The PDK used here is ASAP7 with modified .lib files: the timing, capacitance and power values were changed, while the .lef, .gds and wire RC files are unchanged. All results below are for the modified .lib, and differ from what the original PDK gives.

**src/rtl/mac_sequencer.sv**
```systemverilog
// Dot-product sequencer: feeds operand pairs to an external shift-add multiplier
// and accumulates LEN products into an ACC_W-bit sum with a sticky overflow flag.
module mac_sequencer #(
    parameter int N     = 4,
    parameter int ACC_W = 16,
    parameter int LEN   = 4
) (
    input  logic               clk,
    input  logic               rst,
    input  logic               in_valid,
    output logic               in_ready,
    input  logic [N-1:0]       in_a,
    input  logic [N-1:0]       in_b,
    output logic               mul_start,
    output logic [N-1:0]       mul_multiplier,
    output logic [N-1:0]       mul_multiplicand,
    input  logic               mul_ready,
    input  logic [2*N-1:0]     mul_product,
    output logic               out_valid,
    input  logic               out_ready,
    output logic [ACC_W-1:0]   out_sum,
    output logic               out_ovf
);

    generate
        if (ACC_W < 2 * N) begin : g_bad_acc_w
            $error("mac_sequencer: ACC_W must be at least 2*N");
        end
        if (LEN < 1) begin : g_bad_len
            $error("mac_sequencer: LEN must be at least 1");
        end
    endgenerate

    localparam int CNT_W = $clog2(LEN + 1);

    typedef enum logic [1:0] {
        IDLE   = 2'd0,
        LAUNCH = 2'd1,
        WAIT   = 2'd2,
        OUT    = 2'd3
    } state_t;

    state_t             state_reg, state_next;
    logic [ACC_W-1:0]   acc_reg, acc_next;
    logic               ovf_reg, ovf_next;
    logic [CNT_W-1:0]   cnt_reg, cnt_next;
    logic [N-1:0]       a_reg, a_next;
    logic [N-1:0]       b_reg, b_next;
    logic [ACC_W:0]     sum_wide;
    logic [CNT_W-1:0]   cnt_inc;

    // Extra top bit captures the carry out of the accumulator for the sticky flag.
    assign sum_wide = {1'b0, acc_reg} + {{(ACC_W + 1 - 2 * N){1'b0}}, mul_product};
    assign cnt_inc  = cnt_reg + CNT_W'(1);

    always_ff @(posedge clk or posedge rst) begin
        if (rst) begin
            state_reg <= IDLE;
            acc_reg   <= '0;
            ovf_reg   <= 1'b0;
            cnt_reg   <= '0;
            a_reg     <= '0;
            b_reg     <= '0;
        end else begin
            state_reg <= state_next;
            acc_reg   <= acc_next;
            ovf_reg   <= ovf_next;
            cnt_reg   <= cnt_next;
            a_reg     <= a_next;
            b_reg     <= b_next;
        end
    end

    always_comb begin
        state_next = state_reg;
        acc_next   = acc_reg;
        ovf_next   = ovf_reg;
        cnt_next   = cnt_reg;
        a_next     = a_reg;
        b_next     = b_reg;
        in_ready   = 1'b0;
        mul_start  = 1'b0;
        out_valid  = 1'b0;
        case (state_reg)
            IDLE: begin
                in_ready = 1'b1;
                if (in_valid) begin
                    a_next     = in_a;
                    b_next     = in_b;
                    state_next = LAUNCH;
                end
            end
            LAUNCH: begin
                mul_start  = 1'b1;
                state_next = WAIT;
            end
            WAIT: begin
                if (mul_ready) begin
                    acc_next   = sum_wide[ACC_W-1:0];
                    ovf_next   = ovf_reg | sum_wide[ACC_W];
                    cnt_next   = cnt_inc;
                    state_next = (cnt_inc == CNT_W'(LEN)) ? OUT : IDLE;
                end
            end
            OUT: begin
                out_valid = 1'b1;
                if (out_ready) begin
                    acc_next   = '0;
                    ovf_next   = 1'b0;
                    cnt_next   = '0;
                    state_next = IDLE;
                end
            end
            default: state_next = IDLE;
        endcase
    end

    assign mul_multiplier   = a_reg;
    assign mul_multiplicand = b_reg;
    assign out_sum          = acc_reg;
    assign out_ovf          = ovf_reg;

endmodule

```
**config.mk**
```make
export PLATFORM = asap7
export DESIGN_NAME = mac_sequencer
export DESIGN_NICKNAME = d
export VERILOG_FILES = /design/src/rtl/mac_sequencer.sv
export SDC_FILE = /design/constraint.sdc
export NUM_CORES = 1
export LEC_CHECK = 0
export BC_NLDM_LIB_FILES = /design/modified/asap7sc7p5t_AO_RVT_FF_nldm_211120.lib /design/modified/asap7sc7p5t_INVBUF_RVT_FF_nldm_220122.lib /design/modified/asap7sc7p5t_OA_RVT_FF_nldm_211120.lib /design/modified/asap7sc7p5t_SIMPLE_RVT_FF_nldm_211120.lib /design/modified/asap7sc7p5t_SEQ_RVT_FF_nldm_220123.lib
export BUFFER_PORTS_ARGS = -buffer_cell BUFx2_ASAP7_75t_R
export CAP_MARGIN = 15
export CORE_MARGIN = 0.5
export CORE_UTILIZATION = 35
export CORNER = BC
export DETAILED_ROUTE_END_ITERATION = 6
export REMOVE_ABC_BUFFERS = 1
export SLEW_MARGIN = 15
export SYNTH_ARGS = -nofsm -noshare
export SYNTH_HDL_FRONTEND = slang
export SYNTH_SLANG_ARGS = --single-unit
```
**constraint.sdc**
```tcl
# times in ps, capacitances in fF
create_clock -name clk -period 390 [get_ports clk]
set_clock_uncertainty 20 [all_clocks]
set_input_delay 78 -clock clk [delete_from_list [all_inputs] [get_ports clk]]
set_output_delay 78 -clock clk [all_outputs]
set_load 2 [all_outputs]
```
**asap7_excerpts/config.mk**
```make
# From asap7/config.mk (excerpt)
# The design's config.mk overrides what is set with ?=.
export DONT_USE_CELLS          = *x1p*_ASAP7* *xp*_ASAP7*
export DONT_USE_CELLS          += SDF* ICG*
export PLACE_DENSITY ?= 0.60
export MIN_ROUTING_LAYER       ?= M2
export MIN_CLK_ROUTING_LAYER   ?= M4
export MAX_ROUTING_LAYER       ?= M7
```
**asap7_excerpts/tech.lef**
```lef
# From asap7/lef/asap7_tech_1x_201209.lef (excerpt)
LAYER M1
  TYPE ROUTING ;
  DIRECTION VERTICAL ;
  PITCH 0.036 ;
  WIDTH 0.018 ;
END M1
LAYER M2
  TYPE ROUTING ;
  DIRECTION HORIZONTAL ;
  WIDTH 0.018 ;
  PITCH 0.045 0.036 ;
END M2
LAYER M3
  TYPE ROUTING ;
  DIRECTION VERTICAL ;
  PITCH 0.036 ;
  WIDTH 0.018 ;
END M3
LAYER M4
  TYPE ROUTING ;
  DIRECTION HORIZONTAL ;
  PITCH 0.048 ;
  WIDTH 0.024 ;
END M4
LAYER M5
  TYPE ROUTING ;
  DIRECTION VERTICAL ;
  PITCH 0.048 ;
  WIDTH 0.024 ;
END M5
LAYER M6
  TYPE ROUTING ;
  DIRECTION HORIZONTAL ;
  PITCH 0.064 ;
  WIDTH 0.032 ;
END M6
LAYER M7
  TYPE ROUTING ;
  DIRECTION VERTICAL ;
  PITCH 0.064 ;
  WIDTH 0.032 ;
  TYPE ROUTING ;
  DIRECTION VERTICAL ;
END M7
# From asap7/lef/asap7sc7p5t_28_R_1x_220121a.lef (excerpt)
SITE asap7sc7p5t
  CLASS CORE ;
  SIZE 0.054 BY 0.270 ;
END asap7sc7p5t
```
**asap7_excerpts/setRC.tcl**
```tcl
# From asap7/setRC.tcl (excerpt)
# kohm/um and fF/um, for estimates until the routed wires are extracted.
set_layer_rc -layer M2 -resistance 4.62311E-02 -capacitance 1.84542E-01
set_layer_rc -layer M3 -resistance 3.63251E-02 -capacitance 1.53955E-01
set_layer_rc -layer M4 -resistance 2.03083E-02 -capacitance 1.89434E-01
set_layer_rc -layer M5 -resistance 1.93005E-02 -capacitance 1.71593E-01
set_layer_rc -layer M6 -resistance 1.18619E-02 -capacitance 1.76146E-01
set_layer_rc -layer M7 -resistance 1.25311E-02 -capacitance 1.47030E-01
set_wire_rc -signal -resistance 3.23151E-02 -capacitance 1.73323E-01
set_wire_rc -clock -resistance 5.13971E-02 -capacitance 1.44549E-01
```
**asap7_excerpts/modified/cells.lib**
```liberty
/* modified .lib (not the original values) */
/* An excerpt, not the whole library; the values are the modified ones that the flow read. It holds,
   for a selection of cell families, the type with the most total area after synthesis of the first
   run. It also covers part of the worst setup path after synthesis of the first run. Some of that
   path's arcs have their delay table, with only the index points near the path's slews and loads.
   Of an arc's conditions, only those that set its delay on the path are kept. Further tables are
   examples, with their first few index points only. All files have the units and conditions of the
   first. Everything else is left out. */
/* /design/modified/asap7sc7p5t_AO_RVT_FF_nldm_211120.lib (modified) */
library (asap7sc7p5t_AO_RVT_FF_nldm_211120) {
  delay_model : table_lookup;
  capacitive_load_unit (1,ff);
  leakage_power_unit : "1pW";
  time_unit : "1ps";
  voltage_unit : "1V";
  nom_voltage : 0.77;
  lu_table_template (delay_template_7x7_x1) {
    variable_1 : input_net_transition;
    variable_2 : total_output_net_capacitance;
  }
  cell (AO21x1_ASAP7_75t_R) {
    area : 0.08748;
    leakage_power () {
      value : 78.7345;
    }
    pin (Y) {
      direction : output;
      function : "(A1 * A2) + (B)";
      timing () {
        related_pin : "A1";
        timing_sense : positive_unate;
        timing_type : combinational;
        cell_rise (delay_template_7x7_x1) {
          index_1 ("5, 10");
          index_2 ("0.72, 1.44, 2.88");
          values ( \
            "14.1513, 16.7619, 21.438", \
            "15.159, 17.7738, 22.4436" \
          );
        }
      }
    }
    pin (A1) {
      direction : input;
      capacitance : 0.551807;
    }
    pin (A2) {
      direction : input;
      capacitance : 0.564414;
    }
    pin (B) {
      direction : input;
      capacitance : 0.564672;
    }
  }
}
/* /design/modified/asap7sc7p5t_INVBUF_RVT_FF_nldm_220122.lib (modified) */
library (asap7sc7p5t_INVBUF_RVT_FF_nldm_211120) {
  lu_table_template (delay_template_7x7_x1) {
    variable_1 : input_net_transition;
    variable_2 : total_output_net_capacitance;
  }
  power_lut_template (power_template_7x7_x1) {
    variable_1 : input_transition_time;
    variable_2 : total_output_net_capacitance;
  }
  cell (BUFx6f_ASAP7_75t_R) {
    area : 0.1458;
    leakage_power () {
      value : 279.195;
    }
    pin (Y) {
      direction : output;
      function : "A";
      timing () {
        related_pin : "A";
        timing_sense : positive_unate;
        timing_type : combinational;
        cell_fall (delay_template_7x7_x1) {
          index_1 ("10, 20, 40, 80");
          index_2 ("5.76, 11.52, 23.04");
          values ( \
            "24.1244, 28.5695, 36.3813", \
            "29.1164, 33.48, 41.2875", \
            "36.3699, 40.9359, 48.9118", \
            "46.5826, 51.4931, 59.7481" \
          );
        }
      }
    }
    pin (A) {
      direction : input;
      capacitance : 1.53313;
    }
  }
  cell (INVx1_ASAP7_75t_R) {
    area : 0.04374;
    leakage_power () {
      value : 29.3546;
    }
    pin (Y) {
      direction : output;
      function : "!A";
      timing () {
        related_pin : "A";
        timing_sense : negative_unate;
        timing_type : combinational;
        cell_rise (delay_template_7x7_x1) {
          index_1 ("20, 40, 80");
          index_2 ("2.88, 5.76, 11.52");
          values ( \
            "29.416, 43.3306, 70.8424", \
            "39.2365, 56.0137, 83.9617", \
            "52.8156, 75.402, 109.239" \
          );
        }
      }
      internal_power () {
        related_pin : "A";
        rise_power (power_template_7x7_x1) {
          index_1 ("5, 10");
          index_2 ("0.72, 1.44");
          values ( \
            "0.259149, 0.2669", \
            "0.249516, 0.254181" \
          );
        }
      }
    }
    pin (A) {
      direction : input;
      capacitance : 0.622182;
    }
  }
}
/* /design/modified/asap7sc7p5t_OA_RVT_FF_nldm_211120.lib (modified) */
library (asap7sc7p5t_OA_RVT_FF_nldm_211120) {
  lu_table_template (delay_template_7x7_x1) {
    variable_1 : input_net_transition;
    variable_2 : total_output_net_capacitance;
  }
  cell (OAI21x1_ASAP7_75t_R) {
    area : 0.11664;
    leakage_power () {
      value : 79.6699;
    }
    pin (Y) {
      direction : output;
      function : "(!A1 * !A2) + (!B)";
      timing () {
        related_pin : "B";
        timing_sense : negative_unate;
        timing_type : combinational;
        when : "(!A1 * A2)";
        cell_rise (delay_template_7x7_x1) {
          index_1 ("20, 40, 80");
          index_2 ("0.72, 1.44");
          values ( \
            "12.8407, 15.881", \
            "16.877, 21.0113", \
            "22.5853, 28.0158" \
          );
        }
      }
    }
    pin (A1) {
      direction : input;
      capacitance : 1.1029;
    }
    pin (A2) {
      direction : input;
      capacitance : 0.960239;
    }
    pin (B) {
      direction : input;
      capacitance : 1.22721;
    }
  }
}
/* /design/modified/asap7sc7p5t_SIMPLE_RVT_FF_nldm_211120.lib (modified) */
library (asap7sc7p5t_SIMPLE_RVT_FF_nldm_250407) {
  lu_table_template (delay_template_7x7) {
    variable_1 : input_net_transition;
    variable_2 : total_output_net_capacitance;
  }
  power_lut_template (power_template_7x7) {
    variable_1 : input_transition_time;
    variable_2 : total_output_net_capacitance;
  }
  cell (AND2x2_ASAP7_75t_R) {
    area : 0.08748;
    cell_leakage_power : 53.9198;
    leakage_power () {
      value : 53.9198;
    }
    pin (Y) {
      direction : output;
      function : "(A * B)";
      timing () {
        related_pin : "A";
        timing_sense : positive_unate;
        timing_type : combinational;
        cell_rise (delay_template_7x7) {
          index_1 ("5, 10");
          index_2 ("1.44, 2.88");
          values ( \
            "17.7384, 20.7757", \
            "18.9223, 21.9568" \
          );
        }
      }
    }
    pin (A) {
      direction : input;
      capacitance : 0.582493;
    }
    pin (B) {
      direction : input;
      capacitance : 0.594321;
    }
  }
  cell (MAJx2_ASAP7_75t_R) {
    area : 0.13122;
    cell_leakage_power : 145.621;
    leakage_power () {
      value : 145.621;
    }
    pin (Y) {
      direction : output;
      function : "(A * B) + (A * C) + (B * C)";
      timing () {
        related_pin : "B";
        timing_sense : positive_unate;
        timing_type : combinational;
        when : "(A * !C)";
        cell_fall (delay_template_7x7) {
          index_1 ("40, 80");
          index_2 ("1.44, 2.88");
          values ( \
            "51.3279, 55.7789", \
            "64.0954, 68.6995" \
          );
        }
      }
    }
    pin (A) {
      direction : input;
      capacitance : 0.792107;
    }
    pin (B) {
      direction : input;
      capacitance : 1.50084;
    }
    pin (C) {
      direction : input;
      capacitance : 1.29247;
    }
  }
  cell (NAND2x1_ASAP7_75t_R) {
    area : 0.08748;
    cell_leakage_power : 62.7996;
    leakage_power () {
      value : 62.7996;
    }
    pin (Y) {
      direction : output;
      function : "(!A) + (!B)";
      timing () {
        related_pin : "A";
        timing_sense : negative_unate;
        timing_type : combinational;
        cell_rise (delay_template_7x7) {
          index_1 ("5, 10, 20");
          index_2 ("0.72, 1.44, 2.88");
          values ( \
            "12.563, 15.8067, 22.1119", \
            "15.2182, 18.4813, 24.8294", \
            "19.9168, 23.7993, 30.3977" \
          );
        }
      }
    }
    pin (A) {
      direction : input;
      capacitance : 1.29478;
    }
    pin (B) {
      direction : input;
      capacitance : 1.29666;
    }
  }
  cell (NOR2x1_ASAP7_75t_R) {
    area : 0.08748;
    cell_leakage_power : 45.4142;
    leakage_power () {
      value : 45.4142;
    }
    pin (Y) {
      direction : output;
      function : "(!A * !B)";
      timing () {
        related_pin : "A";
        timing_sense : negative_unate;
        timing_type : combinational;
        cell_rise (delay_template_7x7) {
          index_1 ("5, 10");
          index_2 ("0.72, 1.44");
          values ( \
            "8.30596, 10.6185", \
            "9.79789, 12.1842" \
          );
        }
      }
    }
    pin (A) {
      direction : input;
      capacitance : 1.15481;
    }
    pin (B) {
      direction : input;
      capacitance : 1.17044;
    }
  }
  cell (OR3x1_ASAP7_75t_R) {
    area : 0.08748;
    cell_leakage_power : 56.7892;
    leakage_power () {
      value : 56.7892;
    }
    pin (Y) {
      direction : output;
      function : "(A) + (B) + (C)";
    }
    pin (A) {
      direction : input;
      capacitance : 0.797508;
    }
    pin (B) {
      direction : input;
      capacitance : 0.748088;
    }
    pin (C) {
      direction : input;
      capacitance : 0.788447;
    }
  }
  cell (OR5x1_ASAP7_75t_R) {
    area : 0.11664;
    pin (Y) {
      direction : output;
      function : "(A) + (B) + (C) + (D) + (E)";
      timing () {
        related_pin : "D";
        timing_sense : positive_unate;
        timing_type : combinational;
        cell_fall (delay_template_7x7) {
          index_1 ("10, 20, 40");
          index_2 ("0.72, 1.44");
          values ( \
            "45.3673, 49.8781", \
            "47.715, 52.2256", \
            "51.6768, 56.2284" \
          );
        }
      }
    }
    pin (A) {
      direction : input;
      capacitance : 0.692155;
    }
    pin (B) {
      direction : input;
      capacitance : 0.637423;
    }
    pin (C) {
      direction : input;
      capacitance : 0.634978;
    }
    pin (D) {
      direction : input;
      capacitance : 0.635474;
    }
    pin (E) {
      direction : input;
      capacitance : 0.685212;
    }
  }
  cell (TIEHIx1_ASAP7_75t_R) {
    area : 0.04374;
    cell_leakage_power : 0.536205;
    leakage_power () {
      value : 0.536205;
    }
    pin (H) {
      direction : output;
      function : "1";
    }
  }
  cell (XNOR2x2_ASAP7_75t_R) {
    area : 0.16038;
    cell_leakage_power : 169.802;
    leakage_power () {
      value : 169.802;
    }
    pin (Y) {
      direction : output;
      function : "(A * B) + (!A * !B)";
      timing () {
        related_pin : "A";
        timing_sense : non_unate;
        timing_type : combinational;
        cell_rise (delay_template_7x7) {
          index_1 ("5, 10, 20");
          index_2 ("1.44, 2.88, 5.76");
          values ( \
            "26.5412, 29.4435, 34.6541", \
            "28.0201, 30.9293, 36.1347", \
            "30.6085, 33.514, 38.7328" \
          );
        }
      }
      internal_power () {
        related_pin : "B";
        rise_power (power_template_7x7) {
          index_1 ("5, 10, 20");
          index_2 ("1.44, 2.88");
          values ( \
            "1.65283, 1.67891", \
            "1.63704, 1.66156", \
            "1.62746, 1.65248" \
          );
        }
      }
    }
    pin (A) {
      direction : input;
      capacitance : 1.08224;
    }
    pin (B) {
      direction : input;
      capacitance : 1.01434;
    }
  }
}
/* /design/modified/asap7sc7p5t_SEQ_RVT_FF_nldm_220123.lib (modified) */
library (asap7sc7p5t_SEQ_RVT_FF_nldm_220123) {
  lu_table_template (delay_template_7x7) {
    variable_1 : input_net_transition;
    variable_2 : total_output_net_capacitance;
  }
  power_lut_template (passive_power_template_7x1) {
    variable_1 : input_transition_time;
  }
  cell (DFFASRHQNx1_ASAP7_75t_R) {
    area : 0.37908;
    leakage_power () {
      value : 179.231;
    }
    pin (QN) {
      direction : output;
      function : "IQN";
      timing () {
        related_pin : "CLK";
        timing_sense : non_unate;
        timing_type : rising_edge;
        cell_fall (delay_template_7x7) {
          index_1 ("5, 10");
          index_2 ("1.44, 2.88");
          values ( \
            "47.3156, 54.7052", \
            "49.1141, 56.5046" \
          );
        }
      }
    }
    pin (CLK) {
      direction : input;
      capacitance : 0.593719;
      internal_power () {
        when : "(!D * !RESETN * !SETN * !QN)";
        rise_power (passive_power_template_7x1) {
          index_1 ("5, 10");
          values ( \
            "0.49506, 0.487897" \
          );
        }
      }
    }
    pin (D) {
      direction : input;
      capacitance : 0.735646;
    }
    pin (RESETN) {
      direction : input;
      capacitance : 0.947433;
    }
    pin (SETN) {
      direction : input;
      capacitance : 1.37406;
    }
    ff (IQN,IQNN) {
      clear : "!SETN";
      clocked_on : "CLK";
      next_state : "!D";
      preset : "!RESETN";
    }
  }
}
```
Results with the modified .lib:
After elaboration in Yosys (flattened, before gate mapping)
Cells that the tools add are included.
Storage, ports and cells
  bits in registers: 30
  latch bits: 0
  memory bits (writable): 0
  ROM bits: 0
  input port bits: 21
  output and inout bits: 28
  logic and storage cells: 38
  memories kept: 0
Cells by class
  add/sub/neg operators: 2
  $mul: 0
  div/mod/pow operators: 0
  order comparisons: 0
  eq/ne operators: 7
  shifts and indexed selects: 0
  muxes and demuxes: 17
  bitwise logic cells: 1
  reductions and logical operators: 5
Operators with widths (number)
  16-bit two-way mux: 2
  16-bit case mux with 2 select lines: 1
  16-bit by 8-bit adder with 17-bit output: 1
  2-bit two-way mux: 4
  2-bit case mux with 4 select lines: 1
  3-bit two-way mux: 2
  2-bit != test (second input constant): 3
  3-bit case mux with 2 select lines: 1
  3-bit AND reduction: 2
  1-bit two-way mux: 5
  2-bit == test (second input constant): 2
  3-bit by 1-bit adder with 3-bit output (second input constant): 1
  3-bit == test (second input constant): 1
  2-bit by 1-bit == test with 1-bit output (second input constant): 1
  2-bit zero test: 1
  1-bit case mux with 2 select lines: 1
  2-bit AND reduction: 1
  2-bit nonzero test: 1
  1-bit OR: 1

Logic depth before layout (Yosys ltp)
Gate-level depths: netlist of the first run.
  depth in word-level cells: 5
  gate-level depth with buffers: 10
  gate-level depth less buffers: 9

Worst setup path after synthesis of the first run
No wires, ideal clock.
  path kind: register -> register
  start point: reg acc_reg[1], in the netlist out_sum[1]
  end point: reg acc_reg[13], in the netlist out_sum[13]
  library setup time: 19.7 ps
  arrival time: 429.6 ps
  required time: 350.3 ps
  slack: -79.4 ps
  stages on the path, launching flop included: 10
  path buffers: 1
  clock period less this slack: 469.4 ps
  path through: DFFASRHQNx1 > INVx1 > FAx1 > MAJx2 > MAJx2 > OA22x2 > OA22x2 > BUFx6f > OR5x1 > OAI21x1
Between the ends
  word-level cells in the longest chain between the ends: 3
Ends and longest elaborated chain
  start: declaration: RTL line 44  | logic [ACC_W-1:0] acc_reg, acc_next;
  start signal: assignment: RTL line 66  | acc_reg <= acc_next;
  16-bit by 8-bit adder with 17-bit output: RTL line 53  | assign sum_wide = {1'b0, acc_reg} + {{(ACC_W + 1 - 2 * N){1'b0}}, mul_product};
  16-bit two-way mux: RTL line 98  | if (mul_ready) begin
  16-bit case mux with 2 select lines: RTL line 84  | case (state_reg)
No other way between the ends. The select of a mux whose other input is x is not followed.
A chain may end at the register's enable or synchronous reset.

Worst setup path after layout of the first run
  start point: reg acc_reg[0], in the netlist out_sum[0]
  end point: reg acc_reg[13], in the netlist out_sum[13]
Same word-level chain as after synthesis.

Cells and area after synthesis of the first run, for the excerpt's cell types
Instances and area
  DFFASRHQNx1: number 30, area 11.372 sq um
  INVx1: number 35, area 1.531 sq um
  XNOR2x2: number 9, area 1.443 sq um
  OAI21x1: number 12, area 1.400 sq um
  AO21x1: number 15, area 1.312 sq um
  OR3x1: number 11, area 0.962 sq um
  MAJx2: number 7, area 0.919 sq um
  AND2x2: number 10, area 0.875 sq um
  NAND2x1: number 7, area 0.612 sq um
  NOR2x1: number 4, area 0.350 sq um
  OR5x1: number 3, area 0.350 sq um
  BUFx6f: number 1, area 0.146 sq um
  TIEHIx1: number 1, area 0.044 sq um
  other types (19): number 53, area 6.211 sq um
  total: number 198, area 27.527 sq um

Worst setup path after synthesis of the first run, arc by arc
No wires, ideal clock.
Start of the path
  path kind: register -> register
  launch clock arrival: 0.0 ps
Arc by arc
  DFFASRHQNx1: arc CLK -> QN, edge in and out rise -> fall, slew at the input 0.0 ps, load 2.66 fF, arc delay 51.8 ps, output arrival 51.8 ps
  INVx1: arc A -> Y, edge in and out fall -> rise, slew at the input 30.0 ps, load 4.69 fF, arc delay 44.0 ps, output arrival 95.7 ps
  FAx1: arc B -> CON, edge in and out rise -> fall, slew at the input 61.3 ps, load 2.50 fF, arc delay 57.6 ps, output arrival 153.4 ps
  MAJx2: arc B -> Y, edge in and out fall -> fall, slew at the input 72.6 ps, load 1.29 fF, arc delay 61.3 ps, output arrival 214.6 ps
  MAJx2: arc C -> Y, edge in and out fall -> fall, slew at the input 16.9 ps, load 1.63 fF, arc delay 38.8 ps, output arrival 253.4 ps
  OA22x2: arc B2 -> Y, edge in and out fall -> fall, slew at the input 16.6 ps, load 1.46 fF, arc delay 38.3 ps, output arrival 291.7 ps
  OA22x2: arc B2 -> Y, edge in and out fall -> fall, slew at the input 15.0 ps, load 3.03 fF, arc delay 42.0 ps, output arrival 333.7 ps
  BUFx6f: arc A -> Y, edge in and out fall -> fall, slew at the input 21.5 ps, load 9.24 fF, arc delay 32.3 ps, output arrival 366.0 ps
  OR5x1: arc D -> Y, edge in and out fall -> fall, slew at the input 18.7 ps, load 1.23 fF, arc delay 50.6 ps, output arrival 416.6 ps
  OAI21x1: arc B -> Y, edge in and out fall -> rise, slew at the input 20.6 ps, load 0.74 fF, arc delay 13.0 ps, output arrival 429.6 ps
End of the path
  arrival time: 429.6 ps
  required time: 350.3 ps
  slack: -79.4 ps

Results with the modified .lib:
==> flow_metrics.py, run 1 <==
metrics = {
    "pwr": {
        "p_comb_frac": 0.564,
        "switching_share": 0.343,
        "power.internal_mw": 0.580,
        "peakVddDrop_uv": 3700,
        "p_leak_nw": 16.7,
        "pwr-share-seq": 0.366,
        "p_switching_mw": 0.303,
        "p_clk_frac": 0.070,
        "p_per_area_nw_per_um2": 24700,
    },
    "placed_design": {
        "hpwl_um": 384,
        "dpl-instance-area_um2": 34.7,
        "place.gp.congestion": 0.536,
        "dpl_worst_slack_ps": -83.4,
        "numPortBuffers": 48,
    },
    "worst_setup_path": {
        "worstRegToRegCells": 9,
        "reg2reg_slack_ps": -27,
        "crit_required_ps": 417,
        "end_kind": "register",
        "path_max_fanout": 6,
        "start_kind": "register",
        "cp.arrival_ps": 443,
        "r2r_end": "out_sum[13]$_DFFE_PP0P_",
        "reg2reg_from": "out_sum[0]$_DFFE_PP0P_",
        "crit_type": "register to register",
    },
    "min_path": {
        "hold_start": "in_a[2]",
        "min_path_type": "input port to register",
        "hold_depth": 2,
        "hold_path_end": "mul_multiplier[2]$_DFFE_PP0P_",
    },
    "cells_and_area": {
        "final_util": 0.469,
        "diodes": 0,
        "final_common_cell": "BUFx2",
        "final_cell_mix": "53 x BUFx2, 35 x INVx1, 30 x DFFASRHQNx1, 30 x TIEHIx1, 15 x AO21x1",
        "largest_reg_flops": 16,
        "drive_gt1_frac": 0.423,
        "layout-area-overhead-vs-synth_pct": 29.6,
        "final_area_um2": 35.7,
        "fin_nets": 315,
    },
    "synthesis": {
        "synthCells": 198,
        "synth.cell_area_um2": 27.5,
        "synth.avg_cell_area_um2": 0.139,
        "synth.yosys.warnings": 1,
        "synth.top_cell.area_share": 0.413,
        "yosys.area.top_type": "DFFASRHQNx1",
        "ys.flop_type": "DFFASRHQNx1",
        "yosys.cell_types.count": 32,
        "synthTopCellsByArea": "DFFASRHQNx1 41%, INVx1 5.6%, XNOR2x2 5.2%",
        "yosysSeqAreaShare": 0.413,
        "synthArstFlopShare": 1.00,
        "synth-seq-cells": 30,
    },
    "timing": {
        "finalWorstSetupSlack_ps": -26.6,
        "finalSetupTns_ps": -104,
        "relSlewSlack": 0.371,
        "rsz0062_at_grt": "true",
        "fin_crit_ps": 417,
        "max_freq_mhz": 2400,
        "hold_viol": 0,
        "setup_viol": 8,
        "tightestPinTransition_ps": 201,
        "fin_crit_sh": 1.07,
        "drv_slew": 0,
    },
    "detailed_routing": {
        "wl_m2_um": 225,
        "antenna_left": 0,
        "drc": 0,
        "vias": 2039,
        "wl_per_cell_um": 1.44,
        "first_pass_iters": 2,
        "m3_length_um": 244,
        "vias_per_cell": 5.71,
        "drt-initial-drc-count": 32,
        "wl_um": 515,
        "wl_m4_um": 30,
    },
    "global_route": {
        "grt_usage": 0.0676,
        "grt_pass1_wl_um": 846,
        "grt_max_degree": 31,
        "grt-ovfl-total": 0,
        "grt_pass1_vias": 1968,
    },
    "clock_tree": {
        "numClockSinks": 30,
        "cts_tree": "done",
        "cts.clk_slew.worst_paths_ps": 34,
        "clk_path_buf_depth": 2,
        "cts_made_buffers": 5,
        "insertion_delay_ps": 64,
        "root_buffer": "BUFx2",
        "h-tree-depth": 2,
        "hold_buffers": 0,
    },
    "floorplan": {
        "coreArea_um2": 76.0,
        "fp-row-count": 32,
        "ioPinCount": 49,
        "start_util": 0.362,
        "dieWidth_um": 9.87,
        "die-area_um2": 97.4,
        "die_h_um": 9.87,
    },
    "outcome": {
        "failed_checks": "setup timing",
        "outcome": "finished with violations",
    },
    "flow_run": {
        "maxCapViolations": 0,
    },
}
-- how the worst max path moves through the flow --
stage,start,to,slack (ps),depth (start not counted)
finish,out_sum[0]$_DFFE_PP0P_,out_sum[13]$_DFFE_PP0P_,-27,9
global route,out_sum[0]$_DFFE_PP0P_,out_sum[13]$_DFFE_PP0P_,-36,9
CTS,out_sum[0]$_DFFE_PP0P_,out_sum[13]$_DFFE_PP0P_,-27,9
detailed placement,mul_product[0],out_sum[13]$_DFFE_PP0P_,-83,9
global placement,mul_product[0],out_sum[13]$_DFFE_PP0P_,-80,9
floorplan,out_sum[1]$_DFFE_PP0P_,out_sum[13]$_DFFE_PP0P_,-71,8
-- routing by layer --
layer  GRT usage  vias to the layer above  share of wire
M7             0                        -              0
M6             0                        0              0
M5        0.0207                        0          0.027
M4        0.0232                       29          0.058
M3         0.131                       86           0.47
M2         0.157                     1101           0.44
M1             -                      823              -
-- through the flow --
stage / power (mW) / std cells / hold slack (ps)
after floorplan: 0.709 / 225 / 24.8
after global placement: 0.814 / 346 / 27.1
after detailed placement: 0.816 / 346 / 27.7
after CTS: 0.887 / 357 / 17.9
after global routing: 0.912 / 357 / 14.4
final: 0.883 / 357 / 20.3
-- worst max-delay path: stages, from the launching register on --
cell and delay, ps:
DFFASRHQNx1 59, INVx2 20, AND2x4 21, FAx1 34, MAJx2 49, MAJx2 37, OA22x2 41, OA22x2 51
OR5x1 53, OAI21x1 14
-- cell usage after synthesis (2+ instances only) --
cell type / instances
AND2x2: 10
AOI21x1: 5
XNOR2x2: 9
NAND2x1: 7
OAI22x1: 2
DFFASRHQNx1: 30
AO21x1: 15
OA22x2: 3
OA211x2: 2
NOR3x1: 2
NOR2x1: 4
OR3x1: 11
MAJx2: 7
INVx1: 35
OR5x1: 3
OA21x2: 13
OR2x2: 3
OAI21x1: 12
OR4x1: 3
AND3x1: 6
INVx2: 2
XOR2x2: 4
-- power groups by stage --
stage                     clock network, mW  registers [mW]  logic (mW)
final                                0.0618           0.323       0.498
after global routing                 0.0673           0.327       0.517
after CTS                            0.0633           0.324       0.500
after detailed placement                  0           0.329       0.486
after global placement                    0           0.329       0.485
after floorplan                           0           0.332       0.377
-- what timing repair did --
action | CTS | global route
resized for setup | 2 | 0
setup endpoints to repair | 8 | 8
setup buffers | 3 | 0
pin swaps | 7 | 0
cloned | 1 | 0
-- final cells by class --
class / count / area, um^2
clock buffers: 5 / 0.365
clock inverters: 2 / 0.0875
fillers: 424 / 40.4
inverters: 38 / 1.76
multi-input cells: 128 / 14.4
flip-flops and latches: 30 / 11.4
well taps: 64 / 1.87
tie cells: 30 / 1.31
repair buffers: 60 / 4.55
-- cell families after synthesis --
family          share of synthesized area
simple gates                        0.175
compound gates                      0.222
fa+ha+maj                          0.0408
buf+inv                            0.0710
other cells                       0.00159
flops                               0.413
xor+xnor                           0.0757
No activity file was read; power rests on OpenSTA's default activity.
==> run 2, diff against run 1 <==
Settings changed: CORE_UTILIZATION 35 to 40, RECOVER_POWER set to 100.
Clock period 390 ps to 536 ps, I/O delays scaled along.
Results with the modified .lib:
==> run 2 against run 1 <==
The flow finishes with violations (slew limit). Final area decreased by 3.0%. Die area decreased by 11%. Clock power increased by 12%. Wire length decreased by 2.1%. Largest power group unchanged. Flip-flop and latch count unchanged. Setup slack improved by 85 ps. Combinational power decreased by 33%. Critical endpoint unchanged. Largest cell class unchanged. Fmax decreased by 13%.
==> flow_metrics.py, run 2 (same netlist as run 1, synthesis figures left out) <==
metrics = {
    "worst_setup_path": {
        "start_kind": "register",
        "critPathMaxStageDelay_ps": 65,
        "slowest_stage": "DFFASRHQNx1",
        "cp.arrival_ps": 508,
        "end_kind": "register",
        "path_max_fanout": 12,
        "crit_type": "register to register",
        "reg2reg_slack_ps": 58,
        "path_cells": "INVx1, FAx1, MAJx2, MAJx2, OA22x2, OA22x2, OR5x1, OAI21x1",
        "crit_required_ps": 566,
    },
    "timing": {
        "setup_viol": 0,
        "relSlewSlack": -0.214,
        "hold_viol": 0,
        "hold_ws_ps": 25.8,
        "max_freq_mhz": 2090,
        "drv_slew": 31,
        "rsz0062_at_grt": "false",
        "finalWorstSetupSlack_ps": 58.1,
        "fin_crit_sh": 0.892,
        "fin_crit_ps": 478,
        "tightestPinTransition_ps": 389,
        "finalSetupTns_ps": 0,
    },
    "clock_tree": {
        "cts_made_buffers": 5,
        "clk_path_buf_depth": 2,
        "h-tree-depth": 2,
        "cts.clk_slew.worst_paths_ps": 42,
        "numClockSinks": 30,
        "cts_resized": 0,
        "postCtsSetupBuffers": 0,
        "hold_buffers": 0,
        "cts_tree": "done",
        "insertion_delay_ps": 66,
        "root_buffer": "BUFx2",
    },
    "floorplan": {
        "ioPinCount": 49,
        "dieWidth_um": 9.30,
        "die_h_um": 9.30,
        "die-area_um2": 86.4,
        "start_util": 0.414,
        "fp-row-count": 30,
        "coreArea_um2": 66.5,
    },
    "placed_design": {
        "dpl_worst_slack_ps": 31.8,
        "dpl-instance-area_um2": 33.8,
        "numPortBuffers": 48,
        "place.gp.congestion": 0.522,
        "placedCellCount": 333,
        "hpwl_um": 378,
    },
    "global_route": {
        "grt_max_degree": 31,
        "grt_usage": 0.0776,
        "grt_pass1_vias": 1991,
        "grt-ovfl-total": 0,
        "grt_pass1_wl_um": 858,
    },
    "pwr": {
        "p_clk_frac": 0.107,
        "p_per_area_nw_per_um2": 18600,
        "power.internal_mw": 0.425,
        "p_leak_nw": 15.9,
        "p_switching_mw": 0.220,
        "peakVddDrop_uv": 2880,
        "p_comb_frac": 0.517,
        "pwr-share-seq": 0.376,
        "switching_share": 0.341,
    },
    "outcome": {
        "failed_checks": "slew limit",
        "outcome": "finished with violations",
    },
    "detailed_routing": {
        "wl_um": 504,
        "drc": 0,
        "wl_per_cell_um": 1.48,
        "vias_per_cell": 5.97,
        "antenna_left": 0,
        "vias": 2036,
        "first_pass_iters": 3,
        "drt-initial-drc-count": 20,
    },
    "cells_and_area": {
        "diodes": 0,
        "fin_nets": 302,
        "largest_reg_flops": 16,
        "final_cell_mix": "53 x BUFx2, 37 x INVx1, 30 x DFFASRHQNx1, 30 x TIEHIx1, 15 x AO21x1",
        "layout-area-overhead-vs-synth_pct": 25.7,
        "final_common_cell": "BUFx2",
        "drive_gt1_frac": 0.391,
        "final_area_um2": 34.6,
        "final_cells": 341,
    },
    "flow_run": {
        "maxCapViolations": 0,
    },
    "min_path": {
        "min_path_type": "register to register",
    },
}
[run 2: cell types whose count changed in the layout (fill, tap and decap cells not counted), sizes merged]
cell,previous run,this run
BUF,65,54
OA22,4,3
[run 2: worst paths after layout]
kind | from | endpoint | cells after the start
worst max-delay path | out_sum[1]$_DFFE_PP0P_ | out_sum[13]$_DFFE_PP0P_ | 8
worst min-delay path | out_ovf$_DFFE_PP0P_ | out_ovf$_DFFE_PP0P_ | 1
worst max register to register | out_sum[1]$_DFFE_PP0P_ | out_sum[13]$_DFFE_PP0P_ | 8
worst min register to register | out_ovf$_DFFE_PP0P_ | out_ovf$_DFFE_PP0P_ | 1
max in group asynchronous | rst | out_sum[5]$_DFFE_PP0P_ | 2
min in group asynchronous | rst | mul_multiplicand[0]$_DFFE_PP0P_ | 2
[run 2: power by group through the flow]
stage | combinational [mW] | clock (mW) | sequential [mW]
finish | 0.333 | 0.0693 | 0.242
global route | 0.349 | 0.0728 | 0.246
CTS | 0.336 | 0.0703 | 0.243
detailed placement | 0.334 | 0 | 0.247
global placement | 0.334 | 0 | 0.246
floorplan | 0.274 | 0 | 0.242
[run 2: metrics by stage]
| stage | power, mW | util |
|---|---|---|
| final | 0.645 | 0.521 |
| after CTS | 0.649 | 0.521 |
| after global routing | 0.668 | 0.521 |
| after global placement | 0.580 | 0.509 |
| after detailed placement | 0.582 | 0.509 |
| after floorplan | 0.516 | - |
[run 2: critical path, delay by kind of cell (launching register included)]
family                     cells  cell delay [ps]
AOI/OAI and AO/OA              3              117
adders and majority gates      3              157
and+or+nand+nor                1               60
buffers and inverters          1               39
DFF                            1               65
[run 2: layout make-up]
class,count,area (um^2)
Fill cell,406,31.9
Clock inverter,2,0.131
Timing Repair Buffer,48,3.50
Sequential cell,30,11.4
Tap cell,60,1.75
Multi-Input combinational cell,127,14.2
Tie cell,30,1.31
Inverter,38,1.71
Clock buffer,6,0.685
[run 2: metal layers]
metal  global-route usage  wire length [um]  vias up
M7                      0                 0        -
M6                      0                 0        0
M5                 0.0250                17        0
M4                 0.0235                28       34
M3                  0.152               242       98
M2                  0.179               215     1109
M1                      -                 -      795
==> run 3, diff against run 2 <==
Settings changed: CTS_BUF_LIST set to BUFx16f_ASAP7_75t_R.
Results with the modified .lib:
==> run 3 against run 2 <==
Via count rose by 0.15%. Non-clock buffer count did not move. Flip-flop and latch count did not move. Setup slack improved by 7.3 ps. Sequential share of layout area fell by 1.1 points. Highest routed layer unchanged. Worst hold slack improved by 1.7 ps. Largest power group unchanged. The run still ends with slew limit unresolved. Total power rose by 13%. Combinational power barely moved. Core utilization rose by 1.9 points.
==> flow_metrics.py, run 3 (same netlist as run 1, synthesis figures left out) <==
metrics = {
    "cells_and_area": {
        "final_cell_mix": "48 x BUFx2, 37 x INVx1, 30 x DFFASRHQNx1, 30 x TIEHIx1, 15 x AO21x1",
        "register_area_um2": 11.4,
        "drive_gt1_frac": 0.391,
        "multi_input_area_um2": 14.2,
        "final_common_cell": "BUFx2",
        "largest_reg_flops": 16,
        "fillCellCount": 403,
        "fin_nets": 302,
        "diodes": 0,
        "layout-area-overhead-vs-synth_pct": 30.2,
    },
    "worst_setup_path": {
        "crit_type": "register to register",
        "end_kind": "register",
        "crit_required_ps": 551,
        "reg2reg_slack_ps": 65,
        "path_max_fanout": 12,
        "start_kind": "register",
        "cp.arrival_ps": 486,
    },
    "flow_run": {
        "maxCapViolations": 0,
    },
    "floorplan": {
        "dieWidth_um": 9.30,
        "die-area_um2": 86.4,
        "die_h_um": 9.30,
        "coreArea_um2": 66.5,
        "fp-row-count": 30,
        "start_util": 0.414,
        "ioPinCount": 49,
    },
    "timing": {
        "max_freq_mhz": 2120,
        "tightestPinTransition_ps": 388,
        "relSlewSlack": -0.213,
        "hold_viol": 0,
        "fin_crit_ps": 471,
        "drv_slew": 31,
        "hold_ws_ps": 27.4,
        "rsz0062_at_grt": "false",
        "setup_viol": 0,
        "fin_crit_sh": 0.878,
        "finalSetupTns_ps": 0,
    },
    "clock_tree": {
        "cts.clk_slew.worst_paths_ps": 13,
        "h-tree-depth": 2,
        "cts_tree": "done",
        "postCtsSetupBuffers": 0,
        "numClockSinks": 30,
        "hold_buffers": 0,
        "clk_path_buf_depth": 2,
        "root_buffer": "BUFx16f",
        "insertion_delay_ps": 53,
        "cts_resized": 0,
        "cts_made_buffers": 5,
    },
    "detailed_routing": {
        "wl_um": 503,
        "first_pass_iters": 3,
        "antenna_left": 0,
        "vias": 2039,
        "drc": 0,
        "drt-initial-drc-count": 20,
        "vias_per_cell": 5.98,
        "wl_per_cell_um": 1.48,
    },
    "pwr": {
        "power.internal_mw": 0.498,
        "switching_share": 0.316,
        "p_per_area_nw_per_um2": 20300,
        "finalPower_mw": 0.728,
        "pwr-share-seq": 0.334,
        "p_comb_frac": 0.458,
        "p_switching_mw": 0.230,
        "p_clk_frac": 0.208,
        "peakVddDrop_uv": 3480,
        "p_leak_nw": 17.4,
    },
    "min_path": {
        "min_path_type": "register to register",
    },
    "global_route": {
        "grt_pass1_wl_um": 857,
        "grt_pass1_vias": 1987,
        "grt_max_degree": 31,
        "grt_usage": 0.0776,
        "grt-ovfl-total": 0,
    },
    "placed_design": {
        "numPortBuffers": 48,
        "hpwl_um": 378,
        "place.gp.congestion": 0.522,
    },
    "outcome": {
        "outcome": "finished with violations",
        "failed_checks": "slew limit",
    },
}
-- run 3: changes by cell type in the layout (fill, tap and decap cells not counted) --
cell | before | now
BUFx2 | 53 | 48
BUFx16f | 1 | 6
-- run 3: per-layer routing --
metal / global-route usage / routed length [um] / vias to the layer above
M3: 0.152 / 243 / 95
M2: 0.179 / 213 / 1118
M6: 0 / 0 / 0
M4: 0.0249 / 28 / 31
M1: - / - / 795
M5: 0.0235 / 17 / 0
M7: 0 / 0 / -
-- run 3: final cells by class --
type | count | area share
Tap cell | 60 | 0.0488
Clock inverter | 2 | 0.00366
Clock buffer | 6 | 0.0537
Multi-Input combinational cell | 127 | 0.395
Tie cell | 30 | 0.0366
Sequential cell | 30 | 0.317
Timing Repair Buffer | 48 | 0.0976
Inverter | 38 | 0.0476
-- run 3: final timing paths --
path,start,endpoint,depth (start not counted)
max,out_sum[1]$_DFFE_PP0P_,out_sum[13]$_DFFE_PP0P_,8
min,out_ovf$_DFFE_PP0P_,out_ovf$_DFFE_PP0P_,1
max reg2reg,out_sum[1]$_DFFE_PP0P_,out_sum[13]$_DFFE_PP0P_,8
min reg2reg,out_ovf$_DFFE_PP0P_,out_ovf$_DFFE_PP0P_,1
max in group asynchronous,rst,out_sum[5]$_DFFE_PP0P_,2
min in group asynchronous,rst,out_sum[14]$_DFFE_PP0P_,2
-- run 3: power groups by stage --
stage / sequential, mW / clock (mW) / combinational [mW]
after floorplan: 0.242 / 0 / 0.274
after global placement: 0.246 / 0 / 0.334
after detailed placement: 0.247 / 0 / 0.334
after CTS: 0.244 / 0.152 / 0.335
after global routing: 0.247 / 0.155 / 0.349
final: 0.243 / 0.151 / 0.333
-- run 3: critical path: stages, from the launching register on --
cell	delay, ps
DFFASRHQNx1	58
INVx1	39
FAx1	56
MAJx2	61
MAJx2	40
OA22x2	40
OA22x2	63
OR5x1	59
OAI21x1	14
-- run 3: through the flow --
| step | utilization | area (um^2) | cells | setup slack, ps |
|---|---|---|---|---|
| global placement | 0.509 | 33.8 | 333 | 34.7 |
| finish | 0.539 | 35.9 | 341 | 65.4 |
| floorplan | - | 28.6 | 225 | 68.7 |
| detailed placement | 0.509 | 33.8 | 333 | 31.8 |
| CTS | 0.540 | 35.9 | 341 | 65.5 |
| global route | 0.539 | 35.9 | 341 | 50.2 |
